The PDK used here is IHP SG13G2 with a modified .lib file: the timing, capacitance and power values were changed, while the .lef, .gds and wire RC files are unchanged. All results below are for the modified .lib, and differ from what the original PDK gives.

==> config.mk <==
export PLATFORM = ihp-sg13g2
export DESIGN_NAME = led_control_multi
export DESIGN_NICKNAME = d
export VERILOG_FILES = /design/src/rtl/led_control_multi.sv
export SDC_FILE = /design/constraint.sdc
export NUM_CORES = 1
export LEC_CHECK = 0
export BUFFER_PORTS_ARGS = -buffer_cell sg13g2_buf_2
export CORE_ASPECT_RATIO = 1.1
export CORE_MARGIN = 35
export CORE_UTILIZATION = 40
export DETAILED_ROUTE_END_ITERATION = 16
export LIB_FILES = /design/modified/sg13g2_stdcell_typ_1p20V_25C.lib
export SETUP_SLACK_MARGIN = 0.05
export SYNTH_ARGS = -nofsm -noshare
export SYNTH_HDL_FRONTEND = slang
export SYNTH_SLANG_ARGS = --single-unit
==> constraint.sdc <==
create_clock -name clock -period 1.1 [get_ports clock]
set_clock_uncertainty 0.1 [all_clocks]
set_input_delay 0.165 -clock clock [delete_from_list [all_inputs] [get_ports clock]]
set_output_delay 0.165 -clock clock [all_outputs]
set_load 0.03 [all_outputs]
==> src/rtl/led_control_multi.sv <==
// led_control_multi: front-panel LED driver with event flash stretchers, bouncing cylon scan,
// host pattern, PWM dimming and an error blink that overrides every mode.
module led_control_multi #(
  parameter int N_LEDS         = 16,
  parameter int N_EVENTS       = 8,
  parameter int FLASH_CYCLES   = 2000000,
  parameter int BLINK_DIV_BITS = 21,
  parameter int CYLON_DIV_BITS = 20,
  parameter int PWM_BITS       = 4
) (
  input  logic                clock,
  input  logic                reset_n,
  input  logic [1:0]          mode_i,
  input  logic                err_i,
  input  logic                clear_i,
  input  logic [N_EVENTS-1:0] event_i,
  input  logic [N_LEDS-1:0]   status_i,
  input  logic [N_LEDS-1:0]   host_data_i,
  input  logic [PWM_BITS-1:0] brightness_i,
  output logic [N_LEDS-1:0]   led_o,
  output logic                activity_seen_o
);
  localparam int FW = $clog2(FLASH_CYCLES + 1);
  localparam int PW = $clog2(N_LEDS);

  logic [1:0]                mode_q;
  logic [N_LEDS-1:0]         host_q, status_q, led_q, led_d;
  logic [PWM_BITS-1:0]       bright_q, pwm_q;
  logic [FW-1:0]             flash_q [N_EVENTS];
  logic [BLINK_DIV_BITS-1:0] blink_cnt_q;
  logic                      blink_q;
  logic [CYLON_DIV_BITS-1:0] cyl_cnt_q;
  logic [PW-1:0]             pos_q;
  logic                      down_q;
  logic                      act_q;
  logic [N_EVENTS-1:0]       flash;
  logic [N_LEDS-1:0]         logic_pat, cyl_pat, err_pat, pat;

  always_comb begin
    for (int k = 0; k < N_EVENTS; k++) flash[k] = flash_q[k] != '0;
    cyl_pat = '0;
    cyl_pat[pos_q] = 1'b1;
    logic_pat = status_q;
    logic_pat[N_EVENTS-1:0] = status_q[N_EVENTS-1:0] | flash;
    logic_pat[N_LEDS-1] = blink_q;
    for (int k = 0; k < N_LEDS; k++) err_pat[k] = blink_q ^ (k % 2 == 1);
    // LOGIC mode shows the scan until the first event proves the board is alive
    pat = mode_q == 2'd3 ? '0 :
          mode_q == 2'd1 ? host_q :
          (mode_q == 2'd2 || !act_q) ? cyl_pat : logic_pat;
    led_d = err_i ? err_pat : (&bright_q || pwm_q < bright_q) ? pat : '0;
  end

  always_ff @(posedge clock or negedge reset_n) begin
    if (!reset_n) begin
      mode_q      <= '0;
      host_q      <= '0;
      status_q    <= '0;
      bright_q    <= '0;
      pwm_q       <= '0;
      for (int k = 0; k < N_EVENTS; k++) flash_q[k] <= '0;
      blink_cnt_q <= '0;
      blink_q     <= 1'b0;
      cyl_cnt_q   <= '0;
      pos_q       <= '0;
      down_q      <= 1'b0;
      act_q       <= 1'b0;
      led_q       <= '0;
    end else begin
      mode_q      <= mode_i;
      host_q      <= host_data_i;
      status_q    <= status_i;
      bright_q    <= brightness_i;
      pwm_q       <= pwm_q + 1'b1;
      for (int k = 0; k < N_EVENTS; k++)
        flash_q[k] <= event_i[k] ? FW'(FLASH_CYCLES) : flash_q[k] - FW'(flash[k]);
      blink_cnt_q <= blink_cnt_q + 1'b1;
      if (blink_cnt_q == '0) blink_q <= ~blink_q;
      cyl_cnt_q   <= cyl_cnt_q + 1'b1;
      // reversal and step share the same tick so the end positions never dwell
      if (&cyl_cnt_q) begin
        if (pos_q == PW'(N_LEDS - 1)) begin
          pos_q  <= pos_q - 1'b1;
          down_q <= 1'b1;
        end else if (pos_q == '0) begin
          pos_q  <= pos_q + 1'b1;
          down_q <= 1'b0;
        end else begin
          pos_q  <= down_q ? pos_q - 1'b1 : pos_q + 1'b1;
        end
      end
      act_q       <= clear_i ? 1'b0 : |event_i ? 1'b1 : act_q;
      led_q       <= led_d;
    end
  end

  assign led_o           = led_q;
  assign activity_seen_o = act_q;
endmodule

==> ihp-sg13g2_excerpts/config.mk <==
# Some lines of ihp-sg13g2/config.mk
# A value set with ?= is a default, which the design's own settings replace.
export DONT_USE_CELLS += \
sg13g2_lgcp_1 \
sg13g2_sighold \
sg13g2_slgcp_1 \
sg13g2_dfrbp_2
export IO_PLACER_V ?= Metal2
export IO_PLACER_H ?= Metal3
export CORE_MARGIN ?= 17.5
export PLACE_DENSITY ?= 0.65
export MIN_ROUTING_LAYER    ?= Metal2
export MAX_ROUTING_LAYER    ?= Metal5
==> ihp-sg13g2_excerpts/tech.lef <==
# Some lines of ihp-sg13g2/lef/sg13g2_tech.lef
LAYER Metal1
  TYPE ROUTING ;
  DIRECTION HORIZONTAL ;
  PITCH 0.42 ;
  WIDTH 0.16 ;
END Metal1
LAYER Metal2
  TYPE ROUTING ;
  DIRECTION VERTICAL ;
  PITCH 0.48 ;
  WIDTH 0.20 ;
END Metal2
LAYER Metal3
  TYPE ROUTING ;
  DIRECTION HORIZONTAL ;
  PITCH 0.42 ;
  WIDTH 0.20 ;
END Metal3
LAYER Metal4
  TYPE ROUTING ;
  DIRECTION VERTICAL ;
  PITCH 0.48 ;
  WIDTH 0.20 ;
END Metal4
LAYER Metal5
  TYPE ROUTING ;
  DIRECTION HORIZONTAL ;
  PITCH 0.42 ;
  WIDTH 0.20 ;
END Metal5
# Some lines of ihp-sg13g2/lef/sg13g2_stdcell.lef
SITE CoreSite
  CLASS CORE ;
  SIZE 0.48 BY 3.78 ;
END CoreSite
==> ihp-sg13g2_excerpts/setRC.tcl <==
# Some lines of ihp-sg13g2/setRC.tcl
# kohm/um and pF/um, for estimates until the routed wires are extracted.
set_layer_rc -layer Metal2 -resistance 2.53519E-03 -capacitance 1.69121E-04
set_layer_rc -layer Metal3 -resistance 1.54329E-03 -capacitance 1.82832E-04
set_layer_rc -layer Metal4 -resistance 6.31424E-04 -capacitance 1.66454E-04
set_layer_rc -layer Metal5 -resistance 6.84051E-04 -capacitance 8.57431E-05
set_wire_rc -signal -resistance 2.07259E-03 -capacitance 1.73072E-04
set_wire_rc -clock -resistance 2.48603E-03 -capacitance 1.44812E-04
==> ihp-sg13g2_excerpts/modified/cells.lib <==
/* Modified .lib (not the original IHP SG13G2 values) */
/* An excerpt, not the whole library; the values are the modified ones that the flow read. It holds,
   for a selection of cell families, the type with the most instances after synthesis of the first
   run. Some cells of the worst setup path after synthesis of the first run are included. Delay
   tables are given for some arcs of that path, cut to the rows and columns near its slews and
   loads. Further tables are examples, with their first few index points only. Other cells,
   attributes and tables are omitted. */
/* /design/modified/sg13g2_stdcell_typ_1p20V_25C.lib (modified) */
library (sg13g2_stdcell_typ_1p20V_25C) {
  delay_model : table_lookup;
  capacitive_load_unit (1,pf);
  leakage_power_unit : "1pW";
  time_unit : "1ns";
  voltage_unit : "1V";
  nom_voltage : 1.2;
  power_lut_template (POWER_7x7ds1) {
    variable_1 : input_transition_time;
    variable_2 : total_output_net_capacitance;
  }
  lu_table_template (TIMING_DELAY_7x7ds1) {
    variable_1 : input_net_transition;
    variable_2 : total_output_net_capacitance;
  }
  power_lut_template (passive_POWER_7x1ds1) {
    variable_1 : input_transition_time;
  }
  cell (sg13g2_a21oi_1) {
    area : 9.072;
    cell_leakage_power : 232.388;
    pin (Y) {
      direction : "output";
      function : "!((A1*A2)+B1)";
      timing () {
        related_pin : "A1";
        timing_sense : negative_unate;
        timing_type : combinational;
        cell_rise (TIMING_DELAY_7x7ds1) {
          index_1 ("0.0186, 0.0966, 0.174");
          index_2 ("0.001, 0.0234, 0.039");
          values ( \
            "0.0304916, 0.116157, 0.174678", \
            "0.0472211, 0.137255, 0.196052", \
            "0.0563788, 0.154994, 0.214539" \
          );
        }
      }
    }
    pin (A1) {
      direction : "input";
      capacitance : 0.00304406;
    }
    pin (A2) {
      direction : "input";
      capacitance : 0.00307998;
    }
    pin (B1) {
      direction : "input";
      capacitance : 0.00290707;
    }
  }
  cell (sg13g2_and2_1) {
    area : 9.072;
    cell_leakage_power : 247.698;
    pin (X) {
      direction : "output";
      function : "(A*B)";
    }
    pin (A) {
      direction : "input";
      capacitance : 0.00251713;
    }
    pin (B) {
      direction : "input";
      capacitance : 0.00251076;
    }
  }
  cell (sg13g2_and4_1) {
    area : 14.5152;
    pin (X) {
      direction : "output";
      function : "(A*B*C*D)";
      timing () {
        related_pin : "C";
        timing_sense : positive_unate;
        timing_type : combinational;
        cell_rise (TIMING_DELAY_7x7ds1) {
          index_1 ("0.0186, 0.0966");
          index_2 ("0.001, 0.0234, 0.039");
          values ( \
            "0.13025, 0.210136, 0.253452", \
            "0.157426, 0.237589, 0.281211" \
          );
        }
      }
    }
    pin (A) {
      direction : "input";
      capacitance : 0.00234607;
    }
    pin (B) {
      direction : "input";
      capacitance : 0.00247083;
    }
    pin (C) {
      direction : "input";
      capacitance : 0.00246628;
    }
    pin (D) {
      direction : "input";
      capacitance : 0.00247416;
    }
  }
  cell (sg13g2_buf_1) {
    area : 7.2576;
    cell_leakage_power : 135.69;
    pin (X) {
      direction : "output";
      function : "A";
    }
    pin (A) {
      direction : "input";
      capacitance : 0.00174281;
    }
  }
  cell (sg13g2_buf_4) {
    area : 14.5152;
    pin (X) {
      direction : "output";
      function : "A";
      timing () {
        related_pin : "A";
        timing_sense : positive_unate;
        timing_type : combinational;
        cell_fall (TIMING_DELAY_7x7ds1) {
          index_1 ("0.0186, 0.0966");
          index_2 ("0.001, 0.0936");
          values ( \
            "0.0661913, 0.134245", \
            "0.105836, 0.174958" \
          );
        }
      }
    }
    pin (A) {
      direction : "input";
      capacitance : 0.00285066;
    }
  }
  cell (sg13g2_dfrbpq_1) {
    area : 48.9888;
    cell_leakage_power : 918.929;
    pin (Q) {
      direction : "output";
      function : "IQ";
      timing () {
        related_pin : "CLK";
        timing_sense : non_unate;
        timing_type : rising_edge;
        cell_rise (TIMING_DELAY_7x7ds1) {
          index_1 ("0.0186, 0.0966, 0.174");
          index_2 ("0.001, 0.0234, 0.039");
          values ( \
            "0.129739, 0.183891, 0.219844", \
            "0.160923, 0.215553, 0.251601", \
            "0.182228, 0.236757, 0.272797" \
          );
        }
      }
    }
    pin (CLK) {
      direction : "input";
      capacitance : 0.00249271;
      internal_power () {
        rise_power (passive_POWER_7x1ds1) {
          index_1 ("0.0186, 0.0966");
          values ( \
            "0.0100526, 0.00970106" \
          );
        }
      }
    }
    pin (D) {
      direction : "input";
      capacitance : 0.00127766;
    }
    pin (RESET_B) {
      direction : "input";
      capacitance : 0.00457799;
    }
    ff (IQ,IQN) {
      clear : "RESET_B'";
      clocked_on : "CLK";
      next_state : "D";
    }
  }
  cell (sg13g2_inv_1) {
    area : 5.4432;
    cell_leakage_power : 143.647;
    pin (Y) {
      direction : "output";
      function : "!(A)";
      timing () {
        related_pin : "A";
        timing_sense : negative_unate;
        timing_type : combinational;
        cell_rise (TIMING_DELAY_7x7ds1) {
          index_1 ("0.0186, 0.0966");
          index_2 ("0.001, 0.0234, 0.039");
          values ( \
            "0.0127501, 0.0526361, 0.0794449", \
            "0.0246967, 0.078975, 0.106852" \
          );
        }
      }
    }
    pin (A) {
      direction : "input";
      capacitance : 0.00215059;
    }
  }
  cell (sg13g2_mux2_1) {
    area : 18.144;
    cell_leakage_power : 283.29;
    pin (X) {
      direction : "output";
      function : "(!S*A0)+(S*A1)";
      timing () {
        related_pin : "A0";
        timing_sense : positive_unate;
        timing_type : combinational;
        cell_rise (TIMING_DELAY_7x7ds1) {
          index_1 ("0.0186, 0.0966, 0.174");
          index_2 ("0.001, 0.0234, 0.039");
          values ( \
            "0.0668757, 0.126655, 0.16423", \
            "0.0969375, 0.156998, 0.194655", \
            "0.117394, 0.178211, 0.215989" \
          );
        }
      }
    }
    pin (A0) {
      direction : "input";
      capacitance : 0.0020298;
    }
    pin (A1) {
      direction : "input";
      capacitance : 0.00210577;
    }
    pin (S) {
      direction : "input";
      capacitance : 0.00368673;
    }
  }
  cell (sg13g2_nand2_1) {
    area : 7.2576;
    cell_leakage_power : 173.053;
    pin (Y) {
      direction : "output";
      function : "!(A*B)";
    }
    pin (A) {
      direction : "input";
      capacitance : 0.00222217;
    }
    pin (B) {
      direction : "input";
      capacitance : 0.00229315;
    }
  }
  cell (sg13g2_nand4_1) {
    area : 10.8864;
    pin (Y) {
      direction : "output";
      function : "!(A*B*C*D)";
      timing () {
        related_pin : "C";
        timing_sense : negative_unate;
        timing_type : combinational;
        cell_fall (TIMING_DELAY_7x7ds1) {
          index_1 ("0.0186, 0.0966");
          index_2 ("0.001, 0.0234");
          values ( \
            "0.0609761, 0.197978", \
            "0.0807268, 0.221069" \
          );
        }
      }
    }
    pin (A) {
      direction : "input";
      capacitance : 0.00221069;
    }
    pin (B) {
      direction : "input";
      capacitance : 0.00231796;
    }
    pin (C) {
      direction : "input";
      capacitance : 0.00233238;
    }
    pin (D) {
      direction : "input";
      capacitance : 0.00230949;
    }
  }
  cell (sg13g2_nor2_1) {
    area : 7.2576;
    cell_leakage_power : 148.433;
    pin (Y) {
      direction : "output";
      function : "!(A+B)";
    }
    pin (A) {
      direction : "input";
      capacitance : 0.0031319;
    }
    pin (B) {
      direction : "input";
      capacitance : 0.00300663;
    }
  }
  cell (sg13g2_nor3_2) {
    area : 16.3296;
    pin (Y) {
      direction : "output";
      function : "!(A+B+C)";
      timing () {
        related_pin : "B";
        timing_sense : negative_unate;
        timing_type : combinational;
        cell_rise (TIMING_DELAY_7x7ds1) {
          index_1 ("0.0186, 0.0966");
          index_2 ("0.001, 0.0468, 0.078");
          values ( \
            "0.0485231, 0.202046, 0.304984", \
            "0.0669327, 0.223866, 0.32721" \
          );
        }
      }
    }
    pin (A) {
      direction : "input";
      capacitance : 0.00593248;
    }
    pin (B) {
      direction : "input";
      capacitance : 0.00592435;
    }
    pin (C) {
      direction : "input";
      capacitance : 0.00573901;
    }
  }
  cell (sg13g2_o21ai_1) {
    area : 9.072;
    cell_leakage_power : 163.366;
    pin (Y) {
      direction : "output";
      function : "!((A1+A2)*B1)";
      timing () {
        related_pin : "A1";
        timing_sense : negative_unate;
        timing_type : combinational;
        cell_rise (TIMING_DELAY_7x7ds1) {
          index_1 ("0.0186, 0.0966");
          index_2 ("0.001, 0.0234, 0.039");
          values ( \
            "0.0621626, 0.207973, 0.307815", \
            "0.0886739, 0.23811, 0.338215" \
          );
        }
      }
      internal_power () {
        related_pin : "B1";
        rise_power (POWER_7x7ds1) {
          index_1 ("0.0186, 0.0966, 0.174");
          index_2 ("0.001, 0.0234, 0.039");
          values ( \
            "0.00163983, 0.00213711, 0.00212973", \
            "0.00149133, 0.00190857, 0.0019463", \
            "0.0016349, 0.0017685, 0.00190053" \
          );
        }
      }
    }
    pin (A1) {
      direction : "input";
      capacitance : 0.00259609;
    }
    pin (A2) {
      direction : "input";
      capacitance : 0.00257226;
    }
    pin (B1) {
      direction : "input";
      capacitance : 0.00247142;
    }
  }
  cell (sg13g2_or2_1) {
    area : 9.072;
    cell_leakage_power : 253.918;
    pin (X) {
      direction : "output";
      function : "(A+B)";
      timing () {
        related_pin : "B";
        timing_sense : positive_unate;
        timing_type : combinational;
        cell_rise (TIMING_DELAY_7x7ds1) {
          index_1 ("0.0186, 0.0966");
          index_2 ("0.001, 0.0234, 0.039");
          values ( \
            "0.0401868, 0.0907183, 0.124079", \
            "0.0665007, 0.117569, 0.151042" \
          );
        }
      }
    }
    pin (A) {
      direction : "input";
      capacitance : 0.00251812;
    }
    pin (B) {
      direction : "input";
      capacitance : 0.00234306;
    }
  }
  cell (sg13g2_xnor2_1) {
    area : 14.5152;
    cell_leakage_power : 412.906;
    pin (Y) {
      direction : "output";
      function : "!(A^B)";
      timing () {
        related_pin : "A";
        timing_sense : non_unate;
        timing_type : combinational;
        cell_rise (TIMING_DELAY_7x7ds1) {
          index_1 ("0.0186, 0.0966, 0.174");
          index_2 ("0.001, 0.0234");
          values ( \
            "0.0375333, 0.128626", \
            "0.0565371, 0.150822", \
            "0.0683426, 0.169993" \
          );
        }
      }
      internal_power () {
        related_pin : "B";
        rise_power (POWER_7x7ds1) {
          index_1 ("0.0186, 0.0966, 0.174");
          index_2 ("0.001, 0.0234");
          values ( \
            "0.00509098, 0.00506982", \
            "0.00487518, 0.00497608", \
            "0.00487875, 0.004985" \
          );
        }
      }
    }
    pin (A) {
      direction : "input";
      capacitance : 0.00601532;
    }
    pin (B) {
      direction : "input";
      capacitance : 0.00544449;
    }
  }
}
# results with the modified .lib
---- Word-level counts from Yosys, hierarchy flattened ----
Cells that the tools add are included.
operators by class
  equal/unequal tests ..................... 4
  divide/modulo/power cells ............... 0
  $mul .................................... 0
  shift operators ......................... 0
  add/sub/neg operators ................... 13
  $lt $le $gt $ge ......................... 3
  reduce and logical (&&, ||, !) cells .... 20
  muxes and demuxes ....................... 22
  bitwise gates (word level) .............. 2
operator list
  kind                                                                           number
  21-bit 2-to-1 mux                                                              8
  21-bit nonzero test                                                            8
  21-bit by 1-bit subtractor with 21-bit output                                  8
  16-bit 2-to-1 mux                                                              5
  21-bit by 1-bit adder with 21-bit output (second input constant)               1
  21-bit logical NOT                                                             1
  21-bit AND reduction                                                           1
  20-bit by 1-bit adder with 20-bit output (second input constant)               1
  20-bit AND reduction                                                           1
  4-bit 2-to-1 mux                                                               3
  4-bit by 1-bit adder with 4-bit output (second input constant)                 2
  8-bit bitwise OR                                                               1
  8-bit OR reduction                                                             1
  4-bit by 5-bit less-than comparator with 1-bit output (second input constant)  1
  1-bit 2-to-1 mux                                                               5
  1-bit demux with 4-bit select                                                  1
  2-bit equality test (second input constant)                                    2
  4-bit equality test (second input constant)                                    1
  4-bit by 1-bit >= comparator with 1-bit output (second input constant)         1
  4-bit logical NOT                                                              1
  4-bit less-than comparator                                                     1
  4-bit AND reduction                                                            1
  2-bit nonzero test                                                             2
  4-bit by 1-bit subtractor with 4-bit output (second input constant)            1
  other kinds (5)                                                                6
storage, ports and cells
  bits in latches ......................... 0
  bits in registers ....................... 273
  memory bits (writable) .................. 0
  word-level logic and storage cells ...... 84
  memories ................................ 0
  output and inout bits ................... 17
  ROM bits ................................ 0
  bits of input ports ..................... 50

---- Depth between registers and ports, before layout ----
Gate-level depths: netlist of the first run.
  depth after elaboration ................. 9
  gate-level depth with buffers ........... 9
  gate-level depth less buffers ........... 5

---- Worst setup path before layout of the first run ----
No wires, ideal clock.
  path kind ............................... reg2reg
  from .................................... register cyl_cnt_q[0]
  to ...................................... register pos_q[1]
  buffers on the path ..................... 4
  data required time ...................... 0.901 ns
  path slack .............................. -0.044 ns
  setup time .............................. 0.099 ns
  arrival time ............................ 0.945 ns
  cell stages (with the launch flop) ...... 10
  period minus slack after synthesis ...... 1.144 ns
  cells stage by stage .................... dfrbpq_1 -> buf_8 -> and4_1 -> buf_8 -> nand4_1 -> buf_4 -> nor3_2 -> buf_8 -> or2_1 -> and4_1
on the way
  word-level cells in the longest chain between the ends .. 1
ends and longest elaborated chain
  item                      RTL line  text
  start: declaration        32        logic [CYLON_DIV_BITS-1:0] cyl_cnt_q;
  start signal: assignment  79        cyl_cnt_q <= cyl_cnt_q + 1'b1;
  20-bit AND reduction      81        if (&cyl_cnt_q) begin
  end signal: assignment    83        pos_q <= pos_q - 1'b1;
  end signal: assignment    86        pos_q <= pos_q + 1'b1;
  end signal: assignment    89        pos_q <= down_q ? pos_q - 1'b1 : pos_q + 1'b1;
  end: declaration          33        logic [PW-1:0] pos_q;
Every way passes these cells.
A chain may end at the register's enable or synchronous reset.

---- Worst setup path in the final report of the first run ----
  from .................................... register flash_q[103] (netlist bit)
  to ...................................... register flash_q[87] (netlist bit)
on the way
  word-level cells in the longest chain between the ends .. 3
ends and longest elaborated chain
  item                                           RTL line  text
  start: declaration                             29        logic [FW-1:0] flash_q [N_EVENTS];
  start signal: indexed assignment               76        flash_q[k] <= event_i[k] ? FW'(FLASH_CYCLES) : flash_q[k] - FW'(flash[k]);
  21-bit nonzero test                            40        for (int k = 0; k < N_EVENTS; k++) flash[k] = flash_q[k] != '0;
  21-bit by 1-bit subtractor with 21-bit output  76
  21-bit 2-to-1 mux                              76
Every way passes these cells.

---- Cells and area after synthesis of the first run, for the excerpt's cell types ----
cells by type
  library cell                   number  total area (um^2)
  dfrbpq_1                       273     13,373.9
  nor2_1                         101     733.0
  o21ai_1                        90      816.5
  nand2_1                        86      624.2
  a21oi_1                        83      753.0
  buf_1                          76      551.6
  xnor2_1                        67      972.5
  inv_1                          40      217.7
  nand4_1                        30      326.6
  or2_1                          27      244.9
  and2_1                         15      136.1
  mux2_1                         14      254.0
  buf_4                          12      174.2
  and4_1                         11      159.7
  nor3_2                         4       65.3
  types not in the excerpt (16)  403     4,563.0
  all cells                      1,332   23,966.1

---- Worst setup path after synthesis of the first run, arc by arc ----
No wires, ideal clock.
launch
  path kind ............................... reg2reg
  clock arrival at the launching flip-flop .. 0.0000 ns
arc by arc
  library cell  pins      edges         slew at the input (ns)  fanout  output load (pF)  arc delay (ns)
  dfrbpq_1      CLK -> Q  rise -> rise  0.0000                  1       0.0067            0.1361
  buf_8         A -> X    rise -> rise  0.0324                  5       0.0152            0.0722
  and4_1        A -> X    rise -> rise  0.0232                  1       0.0067            0.1312
  buf_8         A -> X    rise -> rise  0.0510                  5       0.0153            0.0818
  nand4_1       C -> Y    rise -> fall  0.0241                  1       0.0027            0.0730
  buf_4         A -> X    fall -> fall  0.0593                  5       0.0233            0.1034
  nor3_2        B -> Y    fall -> rise  0.0359                  1       0.0067            0.0718
  buf_8         A -> X    rise -> rise  0.0679                  10      0.0286            0.0961
  or2_1         B -> X    rise -> rise  0.0317                  1       0.0025            0.0480
  and4_1        C -> X    rise -> rise  0.0193                  1       0.0013            0.1314
end of the path
  arrival time ............................ 0.9451 ns
  data required time ...................... 0.9010 ns
  path slack .............................. -0.0442 ns

# results with the modified .lib
==> results.py, run 1 <==
metrics = {
    "finish": {
        "area_growth_pct": 22.0,
        "antenna_cells": 0,
        "drive_gt1_share_pct": 17.9,
        "fin_cells": 1653,
        "fillers": 3249,
        "fin_nets": 1698,
        "finish.utilization_pct": 49.5,
    },
    "clocking": {
        "cts.sinks": 273,
        "clk_pin_slew_ps": 30,
        "cts_root_buffer": "buf_8",
        "cts_max_path_buffers": 3,
        "htree_levels": 3,
        "cts_buffers": 44,
        "worstSkewPairLatency_ps": 300,
        "cts_tree": "built",
    },
    "global_route": {
        "grtUsageTotal_pct": 5.30,
        "grt_pass1_vias": 10300,
        "grt_pass1_wl_mm": 65.2,
        "grt_max_degree": 9,
        "gr-total-overflow": 0,
        "grt_antenna_before_repair": 1,
    },
    "routing": {
        "top_layer": "Metal5",
        "drtAntennaViolNets": 0,
        "post-route-drc-count": 0,
        "wl_metal3_mm": 17.4,
        "wire_per_inst_um": 25.4,
        "first_pass_iters": 5,
        "vias": 10200,
        "drt_iter0_drc": 461,
        "wl_metal4_mm": 1.16,
        "vias_per_cell": 6.16,
        "finalWirelength_mm": 42.0,
        "wl_metal2_mm": 23.4,
    },
    "floorplan": {
        "start_util_pct": 40.6,
        "die_h_um": 327,
        "ioPinCount": 67,
        "dieArea_mm2": 0.0991,
        "rows": 67,
        "die_w_um": 303,
        "core_mm2": 0.0591,
        "taps": 0,
    },
    "yosys": {
        "synth_top_cell_by_area": "dfrbpq_1",
        "synth_ff_type": "dfrbpq_1",
        "synth_top_area_share_pct": 55.8,
        "synth.ff_latch_count": 273,
        "netlist_instances": 1332,
        "syn_area_mm2": 0.0240,
        "synth_cell_types": 31,
        "seq_area_frac_synth_pct": 55.8,
        "synth_warnings": 1,
        "synthTopCellsByCount": "dfrbpq_1 (273), nor2_1 (101), o21ai_1 (90), nand2_1 (86), a21oi_1 (83)",
        "synth_most_common_cell": "dfrbpq_1",
        "syn_nets": 1382,
        "synth_area_leaders": "dfrbpq_1 (56%), xnor2_1 (4.1%), o21ai_1 (3.4%)",
        "syn_avg_cell_area_um2": 18.0,
    },
    "placed_design": {
        "placed_cells": 1481,
        "portBuffers": 65,
        "dp.final_hpwl_mm": 31.1,
        "place_congestion": 0.493,
    },
    "critical_path": {
        "end_kind": "flop",
        "crit_slowest_cell": "o21ai_1",
        "crit_path_cell_trace": "nor4_2 -> nand4_1 -> o21ai_1 -> buf_2 -> buf_1 -> a21oi_1",
        "cp-start-kind": "flop",
        "crit_family": "simple AND/OR/NAND/NOR gates",
        "max_stage_delay_ps": 190,
        "path_max_fanout": 4,
        "worstPathRequired_ps": 1210,
        "cp.arrival_ps": 1210,
        "crit_buf_inv": 2,
        "path_class": "flop to flop",
    },
    "timing": {
        "max_freq_mhz": 903,
        "setup_viol": 1,
        "worst_slack_ps": -7.83,
        "slew_violations": 0,
        "worst_slew_pin_slew_ps": 227,
        "hold-worst-slack_ps": 81.7,
        "slew_headroom_pct": 91.0,
        "fin_crit_ps": 1110,
        "rsz0062_at_grt": "true",
        "hold_viol": 0,
        "totalNegativeSetupSlack_ps": -7.83,
        "drv_fanout": 0,
        "fin_crit_sh_pct": 101,
    },
    "job": {
        "cap_violations": 0,
    },
    "power": {
        "p_leak_nw": 3670,
        "p_per_area_mw_per_mm2": 725,
        "irDropWorstVdd_mv": 31.9,
        "p_total_w": 0.0212,
    },
    "worst_hold_path": {
        "worst_hold_path_type": "primary input to flop",
    },
    "status": {
        "failed_checks": "setup timing",
        "status": "finished, violations left",
    },
}
## worst reg2reg max path, stage delays in order, from the launching register on
cell and delay [ps]:
dfrbpq_2 160, nor4_2 150, nand4_1 150, o21ai_1 190
buf_2 150, buf_1 80, a21oi_1 40
## sequential cells by signal (all words and copies together) (netlist names)
signal           cells
pwm_q                4
down_q               1
status_q            15
cyl_cnt_q           20
activity_seen_o      1
blink_cnt_q         21
flash_q            168
bright_q             4
mode_q               2
led_o               16
blink_q              1
pos_q                4
host_q              16
## power by group
group,internal (W),total [W],switching [W]
clock network,0.00420,0.00679,0.00259
registers,0.0125,0.0128,0.000259
logic,0.000743,0.00164,0.000896
total,0.0174,0.0212,0.00374
## cell usage in the layout (no fill, tap or decap), types with 15 or more instances in the layout
master / Yosys / routed
and2_1: 15 / 15
buf_2: 37 / 119
inv_1: 40 / 39
buf_1: 76 / 214
o21ai_1: 90 / 90
nor3_2: 4 / 17
buf_16: 0 / 42
or3_1: 22 / 22
nand3_1: 42 / 42
dfrbpq_1: 273 / 246
nand2b_1: 54 / 54
dlygate4sd3_1: 0 / 45
xor2_1: 36 / 36
xnor2_1: 67 / 67
nand2_1: 86 / 77
nor2_1: 101 / 98
or4_1: 24 / 24
nor4_1: 42 / 19
nor3_1: 58 / 45
nor4_2: 17 / 40
buf_8: 3 / 25
a21oi_1: 83 / 80
nor2b_1: 22 / 19
dfrbpq_2: 0 / 27
nand4_1: 30 / 30
or2_1: 27 / 27
## stage by stage
stage	instance area [um2]	setup slack [ps]
final	29200	-7.83
after global routing	29200	-82.1
after CTS	28000	17.2
after detailed placement	25000	-33.0
after global placement	25000	-16.7
after floorplan	24000	-2.69
## area by class of cell
cell class / instances / area, um2 / area share, %
repair buffers: 398 / 3860 / 13.2
inverters: 40 / 220 / 0.751
clock buffers: 50 / 2040 / 6.98
multi-input cells: 891 / 9660 / 33.1
flip-flops and latches: 273 / 13400 / 45.9
clock inverters: 1 / 18.1 / 0.0621
## what timing repair did
action	4_1_cts	5_1_grt
hold endpoints to repair	63	0
setup buffers	8	70
cloned	0	0
hold buffers	45	0
pin swaps	17	93
gates resized for setup	25	121
endpoints found under the setup margin	46	146
## layer usage
metal	global-route usage (%)	vias to the layer above
Metal1	-	5427
Metal2	13.5	4572
Metal3	8.14	179
Metal4	0.0974	2
Metal5	0	-
## kinds of logic (layout without fill, tap and decap cells)
| family | Yosys count | count (layout) | share of synthesized area [%] |
|---|---|---|---|
| XOR/XNOR | 103 | 103 | 6.24 |
| buffers and inverters | 168 | 489 | 5.63 |
| flip-flops | 273 | 273 | 55.8 |
| multiplexers | 14 | 14 | 1.06 |
| AND/OR/NAND/NOR | 574 | 574 | 23.3 |
| AO/OA/AOI/OAI | 200 | 200 | 7.97 |
## worst paths after layout
kind | from | end | slack, ps | cells after the start
max in group asynchronous | reset_n | flash_q[52] | 330 | 4
setup reg to reg | flash_q[103] | flash_q[87] | -8 | 6
hold reg to reg | cyl_cnt_q[6] | cyl_cnt_q[6] | 120 | 1
hold / removal | event_i[1] | flash_q[139] | 80 | 3
min in group asynchronous | reset_n | flash_q[28] | 160 | 2
setup / recovery | flash_q[103] | flash_q[87] | -8 | 6
No activity file was read; power rests on OpenSTA's default activity.
==> inputs of run 2 (changes only) <==
Settings changed: ABC_AREA set to 1.
# results with the modified .lib
==> results.py, run 2 <==
metrics = {
    "status": {
        "status": "finished, violations left",
        "failed_checks": "setup timing",
    },
    "timing": {
        "setup_viol": 52,
        "worst_slew_pin_slew_ps": 298,
        "slew_headroom_pct": 88.1,
        "fin_crit_sh_pct": 121,
        "drv_fanout": 0,
        "max_freq_mhz": 754,
        "worst_slack_ps": -227,
        "hold_viol": 0,
        "slew_violations": 0,
        "fin_crit_ps": 1330,
        "rsz0062_at_grt": "true",
    },
    "finish": {
        "final_cell_area_mm2": 0.0296,
        "antenna_cells": 0,
        "layout_commonest_cell": "buf_1",
        "drive_gt1_share_pct": 28.5,
        "layout_common_cells": "buf_1 (296), dfrbpq_1 (246), inv_1 (144), nand2_1 (138), buf_2 (123)",
        "regMostFlops": "flash_q",
        "area_growth_pct": 34.0,
        "fin_nets": 1875,
        "reg_top3": "flash_q x168, blink_cnt_q x21, cyl_cnt_q x20",
        "largest_reg_flops": 168,
    },
    "yosys": {
        "synth-simple-area-share_pct": 21.6,
        "synth_comb_area_leader": "simple AND/OR/NAND/NOR gates",
        "syn_avg_cell_area_um2": 16.6,
        "synth_area_leaders": "dfrbpq_1 (61%), nand2_1 (7.9%), a21oi_1 (5.8%)",
        "synth_most_common_cell": "dfrbpq_1",
        "synth_compound_area_share_pct": 9.00,
        "synthTopCellsByCount": "dfrbpq_1 (273), nand2_1 (241), inv_1 (195), a21oi_1 (140), nor2_1 (80)",
        "synth_cell_types": 30,
        "seq_area_frac_synth_pct": 60.6,
        "synth_ff_type": "dfrbpq_1",
        "synth_top_area_share_pct": 60.6,
        "synth_warnings": 1,
        "synth_mux_area_share_pct": 0,
        "netlist_instances": 1326,
        "synth_top_cell_by_area": "dfrbpq_1",
        "syn_nets": 1376,
        "synth.ff_latch_count": 273,
        "synthXorXnorAreaFrac_pct": 2.63,
        "syn_area_mm2": 0.0221,
    },
    "global_route": {
        "grt_antenna_before_repair": 0,
        "gr-total-overflow": 0,
        "grt_pass1_vias": 10300,
        "grtUsageTotal_pct": 5.69,
        "grt_max_degree": 9,
        "grt_pass1_wl_mm": 64.3,
    },
    "critical_path": {
        "path_max_fanout": 2,
        "worstPathRequired_ps": 1200,
        "end_kind": "flop",
        "path_class": "flop to flop",
        "cp-start-kind": "flop",
        "cp.arrival_ps": 1420,
    },
    "placed_design": {
        "place_congestion": 0.487,
        "place_area_mm2": 0.0244,
        "dp.final_hpwl_mm": 29.1,
        "portBuffers": 65,
        "place_ws_ps": -122,
    },
    "power": {
        "p_leak_nw": 3090,
        "p_per_area_mw_per_mm2": 707,
        "irDropWorstVdd_mv": 8.93,
    },
    "floorplan": {
        "ioPinCount": 67,
        "die_w_um": 294,
        "rows": 64,
        "dieArea_mm2": 0.0930,
        "die_h_um": 316,
        "core_mm2": 0.0541,
        "start_util_pct": 40.8,
        "taps": 0,
    },
    "clocking": {
        "cts_tree": "built",
        "clk_pin_slew_ps": 30,
        "worstSkewPairLatency_ps": 300,
        "cts_root_buffer": "buf_8",
        "cts_buffers": 44,
        "cts.sinks": 273,
        "htree_levels": 3,
        "cts_max_path_buffers": 3,
    },
    "routing": {
        "drt_iter0_drc": 465,
        "vias": 10300,
        "wire_per_inst_um": 23.1,
        "first_pass_iters": 5,
        "post-route-drc-count": 0,
        "vias_per_cell": 5.63,
        "drtAntennaViolNets": 0,
        "finalWirelength_mm": 42.2,
    },
    "job": {
        "cap_violations": 0,
    },
    "worst_hold_path": {
        "worst_hold_path_type": "primary input to flop",
    },
}
## run 2: cell types whose count changed in the layout (fill, tap and decap cells not counted), sizes merged, moves of 41 or more
cell / change
nor4: -41
nand2: +163
a21oi: +57
buf: +86
xnor2: -42
inv: +156
## run 2: where the power goes
part,switching [W],total (W),internal [W]
clock,0.00257,0.00677,0.00420
sequential,0.000172,0.0126,0.0124
combinational,0.000898,0.00153,0.000633
## run 2: worst paths after layout
check	slack, ps	cells after the start	endpoint	from
hold / removal	30	4	flash_q[21]	event_i[6]
max in group asynchronous	380	4	flash_q[35]	reset_n
min in group asynchronous	130	2	flash_q[95]	reset_n
setup / recovery	-230	14	cyl_cnt_q[1]	cyl_cnt_q[1]
hold reg to reg	100	1	pwm_q[0]	pwm_q[0]
setup reg to reg	-230	14	cyl_cnt_q[1]	cyl_cnt_q[1]
## run 2: worst max-delay path, stage by stage (launching register included)
cell,delay [ps]
dfrbpq_1,150
buf_1,70
buf_1,70
buf_1,60
buf_1,70
buf_1,70
buf_1,70
buf_1,80
buf_1,70
buf_1,70
buf_1,70
buf_1,80
buf_1,70
buf_2,70
xor2_1,60
## run 2: repair_timing
item                       in CTS  in global routing
hold endpoints to repair       70                  6
hold buffers                   48                  3
setup buffers                  91                 87
resized for setup              78                263
setup endpoints to repair      97                185
pin swaps                      46                 98
## run 2: cells by family after synthesis
| group | count (synthesis) |
|---|---|
| simple gates | 570 |
| buf+inv | 231 |
| compound gates | 212 |
| flops | 273 |
| xor+xnor | 40 |
## run 2: routing by layer
| metal | wire length (um) | vias to the layer above | global-route usage (%) |
|---|---|---|---|
| Metal3 | 16100 | 204 | 8.31 |
| Metal4 | 1290 | 0 | 0.0505 |
| Metal2 | 24800 | 4594 | 15.1 |
| Metal1 | - | 5503 | - |
| Metal5 | 0 | - | 0 |
## run 2: stage by stage
stage	cells	TNS, ps	utilization, %	total power [W]	hold WS (ps)
finish	1830	-3030	54.6	0.0209	25.3
CTS	1797	-1620	52.2	0.0208	1.21
global route	1830	-9980	54.6	0.0216	10.0
floorplan	1326	-2690	-	0.0132	91.1
global placement	1611	-914	45.2	0.0138	110
detailed placement	1611	-1590	45.2	0.0138	111
## run 2: cell type report
| cell class | count | area [um2] |
|---|---|---|
| repair buffers | 488 | 4520 |
| flip-flops and latches | 273 | 13400 |
| fillers | 2875 | 24600 |
| clock buffers | 50 | 2040 |
| inverters | 196 | 1180 |
| clock inverters | 1 | 18.1 |
| multi-input cells | 822 | 8370 |
==> inputs of run 3 (changes only) <==
Settings changed: CORE_ASPECT_RATIO 1.1 to unset.
# results with the modified .lib
==> results.py, run 3 (synthesis results as in run 2) <==
metrics = {
    "routing": {
        "wire_per_inst_um": 22.5,
        "post-route-drc-count": 0,
        "top_layer": "Metal4",
        "finalWirelength_mm": 41.3,
        "drtAntennaViolNets": 0,
        "wl_metal4_mm": 1.10,
        "vias": 10200,
        "drt_iter0_drc": 459,
        "wl_metal2_mm": 23.7,
        "first_pass_iters": 4,
        "wl_metal3_mm": 16.4,
        "vias_per_cell": 5.55,
    },
    "finish": {
        "largest_reg_flops": 168,
        "drive_gt1_share_pct": 27.4,
        "area_growth_pct": 33.8,
        "fin_nets": 1880,
        "layout_common_cells": "buf_1 (300), dfrbpq_1 (242), inv_1 (151), nand2_1 (135), buf_2 (120)",
        "antenna_cells": 0,
        "regMostFlops": "flash_q",
        "fin_cells": 1835,
        "layout_commonest_cell": "buf_1",
        "reg_top3": "flash_q x168, blink_cnt_q x21, cyl_cnt_q x20",
        "final_cell_area_mm2": 0.0295,
    },
    "critical_path": {
        "crit_top_cell": "nand2_2",
        "startpoint": "blink_cnt_q[1]",
        "worstPathRequired_ps": 1200,
        "end_kind": "flop",
        "crit_buf_inv": 0,
        "path_class": "flop to flop",
        "worstReg2RegStart": "blink_cnt_q[1]",
        "r2r_cells": 18,
        "rr_endpoint": "blink_cnt_q[19]",
        "crit_family": "simple AND/OR/NAND/NOR gates",
        "cp.arrival_ps": 1310,
        "path_max_fanout": 4,
        "reg2reg_slack_ps": -100,
        "crit_slowest_cell": "dfrbpq_2",
        "max_stage_delay_ps": 150,
        "cp-start-kind": "flop",
        "crit_path_cell_trace": "nand2_2 -> nor2_2 -> nand2_2 -> nor2_2 -> nand2_2 -> nor2b_2 -> nand2_2 -> nor2b_2 -> nand2_2 -> nor2b_2 -> nand2_2 -> nor2b_2 -> nand2_2 -> nor2_2 -> nand2_2 -> nor2_2 -> nand3_1 -> xnor2_1",
    },
    "clocking": {
        "cts_buffers": 44,
        "clk_pin_slew_ps": 30,
        "cts_max_path_buffers": 3,
        "cts_tree": "built",
        "worstSkewPairLatency_ps": 300,
        "cts_root_buffer": "buf_8",
        "htree_levels": 3,
        "cts.sinks": 273,
    },
    "floorplan": {
        "ioPinCount": 67,
        "start_util_pct": 40.8,
        "taps": 0,
        "die_w_um": 305,
        "dieArea_mm2": 0.0929,
        "rows": 61,
        "die_h_um": 305,
        "core_mm2": 0.0541,
    },
    "timing": {
        "slew_violations": 0,
        "slew_headroom_pct": 87.7,
        "fin_crit_sh_pct": 110,
        "rsz0062_at_grt": "true",
        "setup_viol": 44,
        "max_freq_mhz": 830,
        "fin_crit_ps": 1200,
        "hold_viol": 0,
        "drv_fanout": 0,
        "worst_slack_ps": -105,
        "worst_slew_pin_slew_ps": 308,
    },
    "worst_hold_path": {
        "hold_path_end": "flash_q[114]",
        "holdPathStages": 3,
        "min_from": "event_i[2]",
        "worst_hold_path_type": "primary input to flop",
    },
    "placed_design": {
        "place_congestion": 0.489,
        "dp.final_hpwl_mm": 28.2,
        "placed_cells": 1597,
        "place_area_mm2": 0.0243,
        "portBuffers": 65,
    },
    "global_route": {
        "grt_pass1_vias": 10100,
        "gr-total-overflow": 0,
        "grt_antenna_before_repair": 0,
        "grt_pass1_wl_mm": 62.1,
        "grtUsageTotal_pct": 5.39,
        "grt_max_degree": 9,
    },
    "power": {
        "p_leak_nw": 3100,
        "irDropWorstVdd_mv": 28.1,
        "p_per_area_mw_per_mm2": 711,
    },
    "status": {
        "failed_checks": "setup timing",
        "status": "finished, violations left",
    },
    "job": {
        "cap_violations": 0,
    },
}
run 3: power by group:
group	switching [W]	internal, W
combinational	0.000905	0.000669
sequential	0.000160	0.0124
clock	0.00263	0.00420
total	0.00369	0.0173
run 3: worst reg2reg max path: stages, from the launching register on:
cell and delay [ps]:
dfrbpq_2 150, nand2_2 40, nor2_2 50, nand2_2 40
nor2_2 40, nand2_2 40, nor2b_2 40, nand2_2 50
nor2b_2 40, nand2_2 40, nor2b_2 40, nand2_2 40
nor2b_2 50, nand2_2 40, nor2_2 40, nand2_2 40
nor2_2 60, nand3_1 90, xnor2_1 70
run 3: stage by stage:
stage / setup TNS [ps] / hold WS, ps / utilization (%) / power, W / setup WS, ps
floorplan: -2690 / 91.1 / - / 0.0132 / -313
global placement: -776 / 107 / 45.0 / 0.0137 / -83.7
detailed placement: -1550 / 113 / 45.0 / 0.0138 / -108
CTS: -962 / 22.9 / 52.2 / 0.0208 / -94.2
global route: -7810 / 14.2 / 54.5 / 0.0216 / -224
finish: -1750 / 34.4 / 54.5 / 0.0210 / -105
run 3: layout make-up:
class                           count  area [um2]
Sequential cell                   273       13400
Clock inverter                      1        18.1
Timing Repair Buffer              493        4560
Multi-Input combinational cell    822        8310
Fill cell                        2855       24600
Inverter                          196        1160
Clock buffer                       50        2040
run 3: worst max-delay path by stage:
stage	end	slack (ps)	cells after the start
after floorplan	down_q	-310	15
after CTS	down_q	-90	13
after global routing	down_q	-220	12
after global placement	down_q	-80	13
after detailed placement	pos_q[3]	-110	12
final	blink_cnt_q[19]	-100	18
run 3: repair_timing:
item	in CTS	in global routing
pin swaps	51	108
hold endpoints to repair	74	7
setup buffers	101	87
resized for setup	64	250
hold buffers	54	3
endpoints found under the setup margin	98	174
run 3: routing by layer:
metal / global-route usage [%] / vias up
Metal1: - / 5497
Metal2: 13.8 / 4498
Metal3: 8.25 / 182
Metal4: 0 / 0
Metal5: 0 / -
